$ cat config.mk
export PLATFORM = asap7
export DESIGN_NAME = uart_tx_scheduler
export DESIGN_NICKNAME = d
export VERILOG_FILES = /design/src/rtl/uart_tx_scheduler.sv
export SDC_FILE = /design/constraint.sdc
export NUM_CORES = 1
export LEC_CHECK = 0
export ABC_AREA = 1
export BUFFER_PORTS_ARGS = -buffer_cell BUFx2_ASAP7_75t_R
export CAP_MARGIN = 20
export CORE_MARGIN = 2
export CORE_UTILIZATION = 45
export CORNER = WC
export DETAILED_ROUTE_END_ITERATION = 6
export PLACE_DENSITY = 0.77
export SLEW_MARGIN = 20
export SYNTH_ARGS = -nofsm -noshare
export SYNTH_HDL_FRONTEND = slang
export SYNTH_SLANG_ARGS = --single-unit
$ cat constraint.sdc
# times in ps, capacitances in fF
create_clock -name clk_i -period 1455 [get_ports clk_i]
set_input_delay 145.5 -clock clk_i [delete_from_list [all_inputs] [get_ports clk_i]]
set_output_delay 145.5 -clock clk_i [all_outputs]
set_load 0.5 [all_outputs]
$ cat src/rtl/uart_tx_scheduler.sv
// ---------------------------------------------------------------------------
// uart_tx_scheduler
//
// Shares a single uart_tx transmitter among N byte requesters. A round-robin
// arbiter picks the next requester whenever the transmitter is idle. Each
// accepted byte is acknowledged with a one-cycle req_ready pulse. A requester
// that holds req_lock keeps the transmitter for back-to-back bytes. A
// watchdog aborts a frame when the transmitter never takes the send request.
//
// Parameters
//   N         number of requesters (2..8)
//   START_TO  clk cycles allowed between tx_send rising and tx_ready falling
//
// Ports
//   clk_i          system clock
//   rst_i          synchronous reset, active-high
//   req_valid_i    [N]   requester i presents a byte
//   req_data_i     [8N]  packed bytes, requester i at [8i+7:8i]
//   req_lock_i     [N]   requester i keeps the grant after its current byte
//   req_ready_o    [N]   one-cycle accept pulse, one-hot or zero
//   tx_ready_i           uart_tx idle indication
//   tx_send_o            send request to uart_tx
//   tx_data_o      [8]   byte for uart_tx, held for the whole frame
//   grant_id_o     [3]   current or last granted requester
//   busy_o               high whenever a frame is being scheduled or sent
//   err_timeout_o        one-cycle pulse when the watchdog aborts a frame
// ---------------------------------------------------------------------------
module uart_tx_scheduler #(
  parameter int N        = 4,
  parameter int START_TO = 4096
) (
  input  logic           clk_i,
  input  logic           rst_i,
  input  logic [N-1:0]   req_valid_i,
  input  logic [8*N-1:0] req_data_i,
  input  logic [N-1:0]   req_lock_i,
  output logic [N-1:0]   req_ready_o,
  input  logic           tx_ready_i,
  output logic           tx_send_o,
  output logic [7:0]     tx_data_o,
  output logic [2:0]     grant_id_o,
  output logic           busy_o,
  output logic           err_timeout_o
);

  localparam int PTR_W = $clog2(N);
  localparam int WD_W  = $clog2(START_TO);

  // IDLE: arbitrate; START: send held, waiting for uart_tx to start;
  // RUN: frame on the line, waiting for uart_tx to become idle again.
  typedef enum logic [1:0] {
    S_IDLE  = 2'd0,
    S_START = 2'd1,
    S_RUN   = 2'd2
  } state_e;

  state_e           state_q, state_d;
  logic [PTR_W-1:0] rr_q, rr_d;
  logic [PTR_W-1:0] grant_q, grant_d;
  logic [7:0]       data_q, data_d;
  logic [N-1:0]     ready_q, ready_d;
  logic             send_q, send_d;
  logic             err_q, err_d;
  logic [WD_W-1:0]  wd_q, wd_d;

  // Round-robin arbiter: first valid requester at or above rr_q, wrapping.
  logic [PTR_W-1:0] winner;
  logic             any_valid;

  always_comb begin : arb
    int idx;
    // NOTE: every signal assigned here gets a default first, so no path
    // leaves it unassigned and no latch is inferred.
    idx       = 0;
    winner    = rr_q;
    any_valid = 1'b0;
    for (int k = 0; k < N; k++) begin
      idx = int'(rr_q) + k;
      if (idx >= N) idx = idx - N;
      if (!any_valid && req_valid_i[PTR_W'(idx)]) begin
        any_valid = 1'b1;
        winner    = PTR_W'(idx);
      end
    end
  end

  function automatic logic [PTR_W-1:0] next_ptr(input logic [PTR_W-1:0] v);
    return (v == PTR_W'(N - 1)) ? '0 : v + PTR_W'(1);
  endfunction

  // State register. rst_i wins over everything, including a frame in
  // flight; uart_tx completes that frame on its own.
  always_ff @(posedge clk_i) begin
    // NOTE: state is updated with non-blocking assignments so every
    // register samples the pre-edge values of the others.
    if (rst_i) begin
      state_q <= S_IDLE;
      rr_q    <= '0;
      grant_q <= '0;
      data_q  <= '0;
      ready_q <= '0;
      send_q  <= 1'b0;
      err_q   <= 1'b0;
      wd_q    <= '0;
    end else begin
      state_q <= state_d;
      rr_q    <= rr_d;
      grant_q <= grant_d;
      data_q  <= data_d;
      ready_q <= ready_d;
      send_q  <= send_d;
      err_q   <= err_d;
      wd_q    <= wd_d;
    end
  end

  // Next-state logic.
  logic             do_accept;
  logic [PTR_W-1:0] acc_id;

  always_comb begin
    state_d   = state_q;
    rr_d      = rr_q;
    grant_d   = grant_q;
    data_d    = data_q;
    ready_d   = '0;
    send_d    = send_q;
    err_d     = 1'b0;
    wd_d      = wd_q;
    do_accept = 1'b0;
    acc_id    = winner;

    unique case (state_q)
      S_IDLE: begin
        // Never grant while uart_tx is still busy with an earlier frame.
        if (tx_ready_i && any_valid) begin
          do_accept = 1'b1;
          acc_id    = winner;
        end
      end

      S_START: begin
        if (!tx_ready_i) begin
          send_d  = 1'b0;
          state_d = S_RUN;
        end else if (wd_q == WD_W'(START_TO - 1)) begin
          // Transmitter never started: drop the byte, move fairness on.
          send_d  = 1'b0;
          err_d   = 1'b1;
          rr_d    = next_ptr(grant_q);
          state_d = S_IDLE;
        end else begin
          wd_d = wd_q + WD_W'(1);
        end
      end

      S_RUN: begin
        if (tx_ready_i) begin
          if (req_lock_i[grant_q] && req_valid_i[grant_q]) begin
            // Locked requester with another byte: keep the transmitter,
            // round-robin pointer untouched.
            do_accept = 1'b1;
            acc_id    = grant_q;
          end else begin
            rr_d    = next_ptr(grant_q);
            state_d = S_IDLE;
          end
        end
      end

      default: state_d = S_IDLE;
    endcase

    // Byte is captured only on the accept edge; later req_data changes
    // cannot disturb the frame.
    if (do_accept) begin
      grant_d         = acc_id;
      data_d          = req_data_i[{acc_id, 3'b000} +: 8];
      ready_d[acc_id] = 1'b1;
      send_d          = 1'b1;
      wd_d            = '0;
      state_d         = S_START;
    end
  end

  // Outputs.
  always_comb begin
    req_ready_o   = ready_q;
    tx_send_o     = send_q;
    tx_data_o     = data_q;
    grant_id_o    = 3'(grant_q);
    busy_o        = (state_q != S_IDLE);
    err_timeout_o = err_q;
  end

endmodule

# Word level (Yosys, flattened, before mapping)
# Index checks and enable logic that the tools add are counted.
# totals
reg_bits,32
inputBits,43
output_inout_bits,18
elab_cells,124
# op_classes
add_sub_neg,9
magnitude_cmp,11
eq_ne,14
shift,1
mux,54
bitwise,5
n_reduce_logical,21
# op_table
op,n
$mux 2,20
$shiftx 32x6->8,1
$mux 1,24
$lt 2x4->1 const B,4
$add 12x1->12 const B,1
$bmux 1 s2,6
$eq 12x12->1 const B,1
$ne 2x2->1 const B,5
$ge 3x3->1 const B,3
$ne 3x3->1 const B,3
$reduce_and 4->1,2
$sub 2x1->2 const B,4
$add 2x2->3 const B,2
$logic_and 1x1->1,6
$lt 2x3->1 const B,2
$pmux 2 s3,1
$reduce_bool 2->1,3
$not 1->1,5
$reduce_and 5->1,1
$eq 2x2->1 const B,2
$ne 4x4->1 const B,1
$pmux 2 s2,1
$reduce_or 2->1,2
$add 2x1->3 const B,1
other kinds (12),14

# Depth between registers and ports, before layout
# Gate-level depths: netlist of the first run.
# logic_depth
word_depth,22
depth_mapped,14
depth_no_buf,14

# Worst setup path after synthesis of the first run
# Ideal clock, no wire load.
# synth_path
path_type,register to register
from,reg rr_q[0]
to,reg data_q[4] (netlist: tx_data_o[4])
setup_ps,30.0
arrival_time_ps,496.8
required_ps,1425.0
path_slack_ps,928.2
path_stages_with_launch,14
period_less_slack_ps,526.8
path_cell_list,DFFHQNx1 BUFx12f AND2x4 OAI21x1 NAND2x2 NAND2x1 XOR2x1 NOR2x1 OAI21x1 BUFx12f NAND2x2 NAND2x1 OAI21x1 OAI21x1
# synth_via
elab_chain_len,19
word_cells_on_any_way,48
cone_classes,add/sub (7); order compare (4); shift (1); mux (29); reduce/logical (7)
# synth_lines
item,line_no,source
"start, declared",58,"logic [PTR_W-1:0] rr_q, rr_d;"
"start signal, assigned",107,rr_q <= rr_d;
"parallel branches: the longest is 19 deep, another holds $add 2x1->3",-,
"end signal, assigned",109,data_q <= data_d;
"end, declared",60,"logic [7:0] data_q, data_d;"
# Several ways; the timed one is not identified. The select of a mux whose other input is x is not followed.
# A chain may end at the register's enable or synchronous reset.

# Worst setup path in the final report of the first run
# Ends and elaborated chain as after synthesis.

==> results of run 1 <==
cells by family after synthesis:
logic type      after synthesis
compound gates               74
xor+xnor                      5
buf+inv                      59
flops                        32
other cells                   1
simple gates                134
per-stage QoR:
stage | cell area (um^2) | instances
2_1_floorplan | 36.39 | 305
3_3_place_gp | 41.20 | 421
3_5_place_dp | 41.20 | 421
4_1_cts | 42.09 | 429
5_1_grt | 42.30 | 431
6_report | 42.30 | 431
worst max path at each step:
stage               startpoint      endpoint  slack, ps
CTS                    rr_q[0]  tx_data_o[1]        719
finish                 rr_q[0]  tx_data_o[4]        725
global placement       rr_q[0]  tx_data_o[6]        738
global route           rr_q[0]  tx_data_o[5]        706
detailed placement     rr_q[0]  tx_data_o[1]        728
floorplan              rr_q[0]  tx_data_o[4]        928
flip-flops by register name, indices dropped and copies added, names as in the netlist:
name and cells:
wd_q 12, err_timeout_o 1, state_q 2, grant_q 2, tx_data_o 8, rr_q 2, req_ready_o 4, tx_send_o 1
final cells by class:
type / instances / area [um^2] / share of cell area (%)
tie cells: 1 / 0.04374 / 0.1034
inverters: 50 / 2.362 / 5.584
repair buffers: 63 / 4.651 / 11.00
clock buffers: 8 / 0.8894 / 2.103
flip-flops and latches: 32 / 9.331 / 22.06
well taps: 64 / 1.866 / 4.412
multi-input cells: 213 / 23.15 / 54.74
power breakdown:
| part | internal, mW | switching (mW) |
|---|---|---|
| Sequential | 0.0230 | 0.000903 |
| Clock | 0.00821 | 0.00717 |
| Combinational | 0.0118 | 0.0168 |
synth_stat cells, drive strengths merged:
master	count
OR2	14
AOI211	3
AND2	11
NAND3	1
TIELO	1
XNOR2	2
OA21	6
DFFHQN	32
AO32	1
INV	50
AO21	8
BUF	9
XOR2	3
OR4	1
OAI21	32
NOR3	2
AND4	2
AO22	1
OR3	6
NOR2	23
AND3	17
NAND2	57
AOI21	23
metal layers:
metal  GRT usage [%]  up-vias
M7                 0        -
M6                 0        0
M5             2.901        0
M4             1.713       55
M3             10.43      128
M2             9.767     1330
M1                 -     1083
critical path, cell delays in order (launching register included):
cell      delay [ps]
DFFHQNx1         120
BUFx3             57
BUFx4f            41
XOR2x2            69
OAI21x1           30
NAND2x2           34
NAND2x1           29
XOR2x2            55
NAND2x1           15
AOI21x1           69
BUFx2             89
NAND2x1           27
NAND2x1           26
OAI21x1           18
OAI21x1           22
==> metrics.yaml, run 1 <==
setup_viol: 0
num_vias: 2596
tightest_slew_ps: 179.6
whs_path_depth: 2
hpwl_um: 589.1
synth_compound_area_share_pct: 23.36
synth_comb_area_leader: "simple AND/OR/NAND/NOR gates"
yosysTopAreaCell: "DFFHQNx1"
highest_layer: "M5"
leakagePower_nw: 498.6
setup_ws_ps: 725.5
die_area_um2: 168.8
hold_violations: 0
ant_nets: 0
grt.total_usage_pct: 5.086
cts_root_buf: "BUFx2"
worst-path-max-fanout: 13
reg2regPathDepth: 14
rsz0062_at_grt: "false"
io_buffers: 59
dr_wl_m3_um: 339
utilization_pct: 54.94
core_area_um2: 76.98
drt-initial-drc-count: 43
cts_resized: 0
gp_congestion: 0.5778
ctsHtreeMaxLevel: 2
synth_area_leaders: "DFFHQNx1 (26%), OAI21x1 (10%), NAND2x1 (10%)"
grt_pass1_vias: 2570
powerDensity_nw_per_um2: 1616
insertion_delay_ps: 78
timing.final.crit_share_pct: 50.14
synth_seq_cells: 32
ys_seq_area_share_pct: 25.64
diodes: 0
start_kind: "flip-flop"
clock-sinks: 32
rr_startpoint: "rr_q[0]"
yosysWarnings: 1
slew_viol_final: 0
worstPathRequired_ps: 1508
place_ws_ps: 727.9
num_io_pins: 61
relSlewSlack_pct: 43.89
hold_path.class: "primary input to flip-flop"
synth_area_per_cell_um2: 0.1193
status: "completed"
hold_end: "rr_q[1]"
setup_tns_ps: 0
area_growth_syn_to_layout_pct: 16.22
r2r_end: "tx_data_o[4]"
final_cell_mix: "BUFx2 (66), NAND2x1 (42), INVx1 (41)"
postCtsSetupRepairBufs: 0
numCtsBuffers: 5
nets: 409
max_cap_viol_count: 0
clk_path_buf_depth: 2
fp.dieH_um: 12.99
routed_via_density: 6.023
finalPower_mw: 0.06836
arrival_ps: 783
routed_wl_um: 695
finalClockSkew_ps: 8.366
hold_slack_ps: 85.40
rows: 32
synth_xor_area_share_pct: 2.244
first_pass_iters: 2
drt-wirelength-per-cell_um: 1.613
synth_fa_ha_area_share_pct: 0
grt_pass1_wl_mm: 1.124
wl_m4_um: 58
ir_worst_vdd_mv: 0.5233
drive_gt1_share_pct: 38.15
grt_max_degree: 19
gr-total-overflow: 0
finalCriticalPeriod_ps: 729.5
path_clk_slew_ps: 51
syn_inst: 305
synth_top_area_share_pct: 25.64
route.detailed.drc: 0
final_common_cell: "BUFx2"
synth_nets: 348
crit_type: "flip-flop to flip-flop"
max_freq_mhz: 1371
yosys.area_share.simple_pct: 38.02
ff2ff_setup_slack_ps: 725
start_util_pct: 47.27
netlist_area_um2: 36.39
chipWidth_um: 12.99
n_fill_cell: 443
synth_cell_types: 37
cts_tree: "built"
hp-start: "rst_i"
cp-end-kind: "flip-flop"
cts_hold_buffers: 0
wl_m2_um: 238
No activity file was read; power rests on OpenSTA's default activity.
==> inputs of run 2 (changes only) <==
PLACE_DENSITY = 0.8   (was 0.77)
clock period = 610 ps   (was 1455 ps; I/O delays follow)
==> run 2 against run 1 <==
  * Hold slack worse by 58 ps
  * Global-route usage up 0.36 points
  * Final area up 0.62%
  * Critical path depth down 2
  * Via count up 0.46%
  * Sequential share of layout area down 0.10 points
  * Register-to-register slack worse by 690 ps
  * Clock power up 87%
  * Count of clock-buffer cells in the layout down 1
  * Routed wire length up 3.6%
  * Worst setup slack worse by 690 ps
  * Maximum frequency up 26%
  * Critical endpoint is now tx_data_o[2]
  * Largest cell class unchanged
==> metrics.yaml, run 2 (synthesis gave the netlist of run 1 again) <==
final-seq-area_um2: 9.346  # was 9.331 um^2
hold_slack_ps: 26.94  # was 85.40 ps
relSlewSlack_pct: 61.79  # was 43.89%
leakagePower_nw: 502.8  # was 498.6 nW
ant_nets: 0  # unchanged
routed_via_density: 5.982  # was 6.023
rsz0062_at_grt: "false"  # unchanged
setup_viol: 0  # unchanged
hp-start: "rst_i"  # unchanged
grt.total_usage_pct: 5.449  # was 5.086%
numCtsBuffers: 5  # unchanged
clock-sinks: 32  # unchanged
hold_violations: 0  # unchanged
grt_pass1_vias: 2631  # was 2570
arrival_ps: 634  # was 783 ps
reg2regPathDepth: 12  # was 14
largest_reg_flops: 12  # unchanged
cp_slowest_cell: "DFFHQNx1"  # unchanged
slew_viol_final: 0  # unchanged
gr-total-overflow: 0  # unchanged
powerDensity_nw_per_um2: 3666  # was 1616 nW/um^2
crit_chain: "XOR2x2, OAI21x1, NAND2x2, NAND2x1, XOR2x2, NAND2x1, AOI21x1, BUFx3, NAND2x1, NAND2x1, OAI21x1, OAI21x1"  # was BUFx3, BUFx4f, XOR2x2, OAI21x1, NAND2x2, NAND2x1, XOR2x2, NAND2x1, AOI21x1, BUFx2, NAND2x1, NAND2x1, OAI21x1, OAI21x1
gp_congestion: 0.5516  # was 0.5778
crit_type: "flip-flop to flip-flop"  # unchanged
whs_path_depth: 3  # was 2
clk_path_buf_depth: 2  # unchanged
finalClockSkew_ps: 7.180  # was 8.366 ps
io_buffers: 59  # unchanged
place_ws_ps: 3.749  # was 727.9 ps
setup_ws_ps: 30.75  # was 725.5 ps
setup_tns_ps: 0  # unchanged
area_growth_syn_to_layout_pct: 16.95  # was 16.22%
finalCriticalPeriod_ps: 579.2  # was 729.5 ps
multi_input_area_um2: 23.15  # unchanged
core_area_um2: 76.98  # unchanged
die_area_um2: 168.8  # unchanged
timing.final.crit_share_pct: 94.96  # was 50.14%
insertion_delay_ps: 77  # was 78 ps
status: "completed"  # unchanged
grt_max_degree: 22  # was 19
worst-path-max-fanout: 21  # was 13
drive_gt1_share_pct: 39.25  # was 38.15%
cpMostUsedCell: "NAND2x1"  # unchanged
cts_tree: "built"  # unchanged
hold_end: "rr_q[1]"  # unchanged
cp-end-kind: "flip-flop"  # unchanged
hold_path.class: "primary input to flip-flop"  # unchanged
rr_startpoint: "rr_q[1]"  # was rr_q[0]
wl_m2_um: 247  # was 238 um
dr_wl_m3_um: 357  # was 339 um
tightest_slew_ps: 122.3  # was 179.6 ps
path_clk_slew_ps: 48  # was 51 ps
top_register: "wd_q"  # unchanged
drt-wirelength-per-cell_um: 1.651  # was 1.613 um
r2r_end: "tx_data_o[2]"  # was tx_data_o[4]
cts_root_buf: "BUFx2"  # unchanged
drt-initial-drc-count: 56  # was 43
fp.dieH_um: 12.99  # unchanged
nets: 414  # was 409
grt_pass1_wl_mm: 1.199  # was 1.124 mm
rows: 32  # unchanged
wl_m4_um: 61  # was 58 um
max_freq_mhz: 1726  # was 1371 MHz
start_kind: "flip-flop"  # unchanged
final_cell_mix: "BUFx2 (68), NAND2x1 (42), INVx1 (41)"  # was BUFx2 (66), NAND2x1 (42), INVx1 (41)
hpwl_um: 612.7  # was 589.1 um
diodes: 0  # unchanged
num_io_pins: 61  # unchanged
ir_worst_vdd_mv: 1.090  # was 0.5233 mV
worstPathRequired_ps: 664  # was 1508 ps
n_fill_cell: 410  # was 443
max_stage_delay_ps: 129  # was 120 ps
ctsHtreeMaxLevel: 2  # unchanged
num_vias: 2608  # was 2596
routed_wl_um: 720  # was 695 um
first_pass_iters: 2  # unchanged
start_util_pct: 47.27  # unchanged
ff2ff_setup_slack_ps: 31  # was 725 ps
max_cap_viol_count: 0  # unchanged
route.detailed.drc: 0  # unchanged
final_common_cell: "BUFx2"  # unchanged
chipWidth_um: 12.99  # unchanged
[run 2: cell count changes in the layout (fill, tap and decap cells not counted), sizes merged]
cell  delta
BUF      +4
INV      +1
[run 2: power breakdown]
part           switching [mW]  internal (mW)
logic                  0.0408         0.0291
clock network          0.0170         0.0117
registers             0.00197         0.0548
[run 2: through the flow]
stage / power, mW / cell area, um^2 / instances / utilization (%)
after global placement: 0.1288 / 41.58 / 425 / 54.02
final: 0.1560 / 42.56 / 436 / 55.28
after floorplan: 0.1195 / 36.39 / 305 / -
after CTS: 0.1572 / 42.49 / 435 / 55.19
after global routing: 0.1625 / 42.56 / 436 / 55.28
after detailed placement: 0.1294 / 41.58 / 425 / 54.02
[run 2: critical path, delay by kind of cell, from the launching register on]
kind            cells  cell delay (ps)
simple gates        5              128
xor+xnor            2              139
compound gates      4               89
flops               1              129
buf+inv             1               66
[run 2: layout make-up]
class,instances,area share [%]
Multi-Input combinational cell,213,54.40
Sequential cell,32,21.96
Timing Repair Buffer,68,12.02
Inverter,50,5.550
Tap cell,64,4.385
Clock buffer,7,1.405
Clock inverter,1,0.1713
Tie cell,1,0.1028
[run 2: repair_timing]
action / CTS / global route
endpoints found under the hold margin: 0 / 2
hold buffers: 0 / 1
resized for setup: 1 / 0
setup buffers: 2 / 0
setup endpoints to repair: 13 / 0
[run 2: how the worst max path moves through the flow]
stage                 start      endpoint  slack (ps)  cells after the start
floorplan           rr_q[0]  tx_data_o[4]          83                     13
global placement    rr_q[0]    grant_q[0]          11                     11
detailed placement  rr_q[0]  tx_data_o[2]           4                     14
CTS                 rr_q[1]  tx_data_o[2]          32                     12
global route        rr_q[1]  tx_data_o[2]          10                     12
finish              rr_q[1]  tx_data_o[2]          31                     12
[run 2: metal layers]
layer / share of wire, % / GRT usage [%] / vias up
M7: 0 / 0 / -
M6: 0 / 0 / 0
M5: 7.4 / 2.706 / 0
M4: 8.5 / 2.070 / 52
M3: 50 / 11.12 / 129
M2: 34 / 10.67 / 1334
M1: - / - / 1093
==> inputs of run 3 (changes only) <==
ABC_AREA = not set   (was 1)
PLACE_DENSITY = 0.82   (was 0.8)
==> run 3 against run 2 <==
  * Final area fell by 21%
  * Synthesized cell count fell by 29%
  * Highest routed layer unchanged
  * Hold slack got worse by 5.9 ps
  * Sequential cell count did not move
  * Synthesized area fell by 25%
  * Critical path depth fell by 5
  * Non-clock buffer count fell by 4
==> metrics.yaml, run 3 <==
drt-initial-drc-count: 73  # was 56
grt_pass1_wl_um: 934  # was 1.199 mm
cts_tree: "built"  # unchanged
gr-total-overflow: 0  # unchanged
leakagePower_nw: 402.3  # was 502.8 nW
tightest_slew_ps: 131.1  # was 122.3 ps
slew_viol_final: 0  # unchanged
setup_viol: 0  # unchanged
grt_max_degree: 20  # was 22
drt-wirelength-per-cell_um: 1.769  # was 1.651 um
num_io_pins: 61  # unchanged
ctsHtreeMaxLevel: 2  # unchanged
num_vias: 2084  # was 2608
clk_path_buf_depth: 2  # unchanged
reg2regPathDepth: 7  # was 12
fp.dieH_um: 11.80  # was 12.99 um
max_freq_mhz: 1870  # was 1726 MHz
hold_path.class: "primary input to flip-flop"  # unchanged
synthArstFlopShare_pct: 0  # unchanged
synth_nets: 261  # was 348
final_common_cell: "BUFx2"  # unchanged
ant_nets: 0  # unchanged
crit_type: "flip-flop to flip-flop"  # unchanged
numCtsBuffers: 5  # unchanged
start_util_pct: 46.85  # was 47.27%
top_register: "wd_q"  # unchanged
syn_inst: 218  # was 305
relSlewSlack_pct: 59.02  # was 61.79%
cp-end-kind: "flip-flop"  # unchanged
ys_seq_area_share_pct: 34.12  # was 25.64%
rows: 28  # was 32
chipWidth_um: 11.80  # was 12.99 um
hold_violations: 0  # unchanged
insertion_delay_ps: 79  # was 77 ps
synth_area_leaders: "DFFHQNx1 (34%), NAND2x1 (8.3%), AOI21x1 (5.5%)"  # was DFFHQNx1 (26%), OAI21x1 (10%), NAND2x1 (10%)
largest_reg_flops: 12  # unchanged
grt_pass1_vias: 2033  # was 2631
diodes: 0  # unchanged
yosysMostFrequentCell: "DFFHQNx1"  # was NAND2x1
routed_wl_um: 591  # was 720 um
synth_seq_cells: 32  # unchanged
core_area_um2: 58.38  # was 76.98 um^2
max_cap_viol_count: 0  # unchanged
clock-sinks: 32  # unchanged
ir_worst_vdd_mv: 1.307  # was 1.090 mV
yosysTopAreaCell: "DFFHQNx1"  # unchanged
path_clk_slew_ps: 50  # was 48 ps
routed_via_density: 6.240  # was 5.982
netlist_area_um2: 27.35  # was 36.39 um^2
nets: 320  # was 414
n_fill_cell: 319  # was 410
drive_gt1_share_pct: 43.17  # was 39.25%
arrival_ps: 599  # was 634 ps
hpwl_um: 477.5  # was 612.7 um
worstPathRequired_ps: 674  # was 664 ps
whs_path_depth: 3  # unchanged
route.detailed.drc: 0  # unchanged
status: "completed"  # unchanged
synthFlopType: "DFFHQNx1"  # unchanged
synth_commonest_cells: "DFFHQNx1 (32), NAND2x1 (26), INVx1 (24)"  # was NAND2x1 (42), INVx1 (41), DFFHQNx1 (32), OAI21x1 (32), AOI21x1 (23)
cts_root_buf: "BUFx2"  # unchanged
start_kind: "flip-flop"  # unchanged
grt.total_usage_pct: 5.200  # was 5.449%
finalCriticalPeriod_ps: 534.8  # was 579.2 ps
synth_top_area_share_pct: 34.12  # was 25.64%
synth_cell_types: 37  # unchanged
area_growth_syn_to_layout_pct: 23.35  # was 16.95%
yosysWarnings: 1  # unchanged
synth_area_per_cell_um2: 0.1255  # was 0.1193 um^2
finalClockSkew_ps: 9.785  # was 7.180 ps
io_buffers: 59  # unchanged
worst-path-max-fanout: 5  # was 21
first_pass_iters: 4  # was 2
die_area_um2: 139.1  # was 168.8 um^2
rsz0062_at_grt: "false"  # unchanged
final_cell_mix: "BUFx2 (68), DFFHQNx1 (32), NAND2x1 (26)"  # was BUFx2 (68), NAND2x1 (42), INVx1 (41)
timing.final.crit_share_pct: 87.67  # was 94.96%
gp_congestion: 0.5197  # was 0.5516
finalPower_mw: 0.1225  # was 0.1560 mW
powerDensity_nw_per_um2: 3632  # was 3666 nW/um^2
setup_tns_ps: 0  # unchanged
-- run 3: cell count changes after synthesis, moves of 6 or more --
| cell | delta |
|---|---|
| OAI21x1 | -28 |
| INVx1 | -17 |
| NAND2x1 | -16 |
| NAND2x2 | -15 |
| NOR2x1 | -11 |
| AO221x1 | +10 |
| AOI21x1 | -10 |
| AND2x2 | +7 |
| NOR2x2 | -7 |
| BUFx2 | +6 |
| INVx2 | -6 |
| OA211x2 | +6 |
-- run 3: worst paths after layout --
kind                   from        end  slack [ps]
setup / recovery    wd_q[8]   wd_q[10]          75
hold / removal        rst_i  tx_send_o          21
setup reg to reg    wd_q[8]   wd_q[10]          75
hold reg to reg   tx_send_o  tx_send_o          99
-- run 3: critical path, stage by stage, from the launching register on --
cell and delay [ps]:
DFFHQNx1 117, OR3x1 47, NOR2x1 32, OR5x2 98
OR4x2 90, OR3x1 57, XOR2x2 54, AND2x4 26
-- run 3: logic make-up (layout without fill, tap and decap cells) --
family / count (synthesis) / after routing / synth area share [%]
AO/OA/AOI/OAI: 52 / 52 / 23.45
XOR/XNOR: 7 / 7 / 4.104
buffers and inverters: 38 / 98 / 8.102
flip-flops: 32 / 32 / 34.12
other: 1 / 1 / 0.1599
AND/OR/NAND/NOR: 88 / 88 / 30.06
-- run 3: power breakdown --
part	total, mW	switching (mW)	leakage (nW)	internal [mW]
Clock	0.0432	0.0179	19.9	0.0253
Combinational	0.0257	0.0127	299	0.0127
Sequential	0.0536	0.00146	83.2	0.0520
-- run 3: repair_timing --
action / 4_1_cts / 5_1_grt
resized for setup: 0 / 0
hold buffers: 1 / 0
hold endpoints to repair: 1 / 0
setup buffers: 0 / 0
-- run 3: through the flow --
step	cell area (um^2)	worst slack (ps)	hold WS, ps	std cells	util (%)
after floorplan	27.35	69.89	52.32	218	-
after global placement	32.59	73.57	89.82	325	55.82
after CTS	33.74	76.95	20.91	334	57.79
after detailed placement	32.59	69.25	90.37	325	55.82
after global routing	33.74	63.17	20.12	334	57.79
final	33.74	75.23	21.03	334	57.79
-- run 3: final cells by class --
type | instances | area [um^2] | share of cell area (%)
inverters | 26 | 1.210 | 3.587
flip-flops and latches | 32 | 9.331 | 27.66
well taps | 56 | 1.633 | 4.840
clock inverters | 1 | 0.07290 | 0.2161
tie cells | 1 | 0.04374 | 0.1296
clock buffers | 7 | 1.006 | 2.982
multi-input cells | 147 | 15.76 | 46.72
repair buffers | 64 | 4.680 | 13.87
-- run 3: layer usage --
metal	vias up	GRT usage [%]	routed length (um)
M1	864	-	-
M2	1058	10.10	206
M3	127	9.452	259
M4	35	3.755	87
M5	0	2.404	38
M6	0	0	0
M7	-	0	0
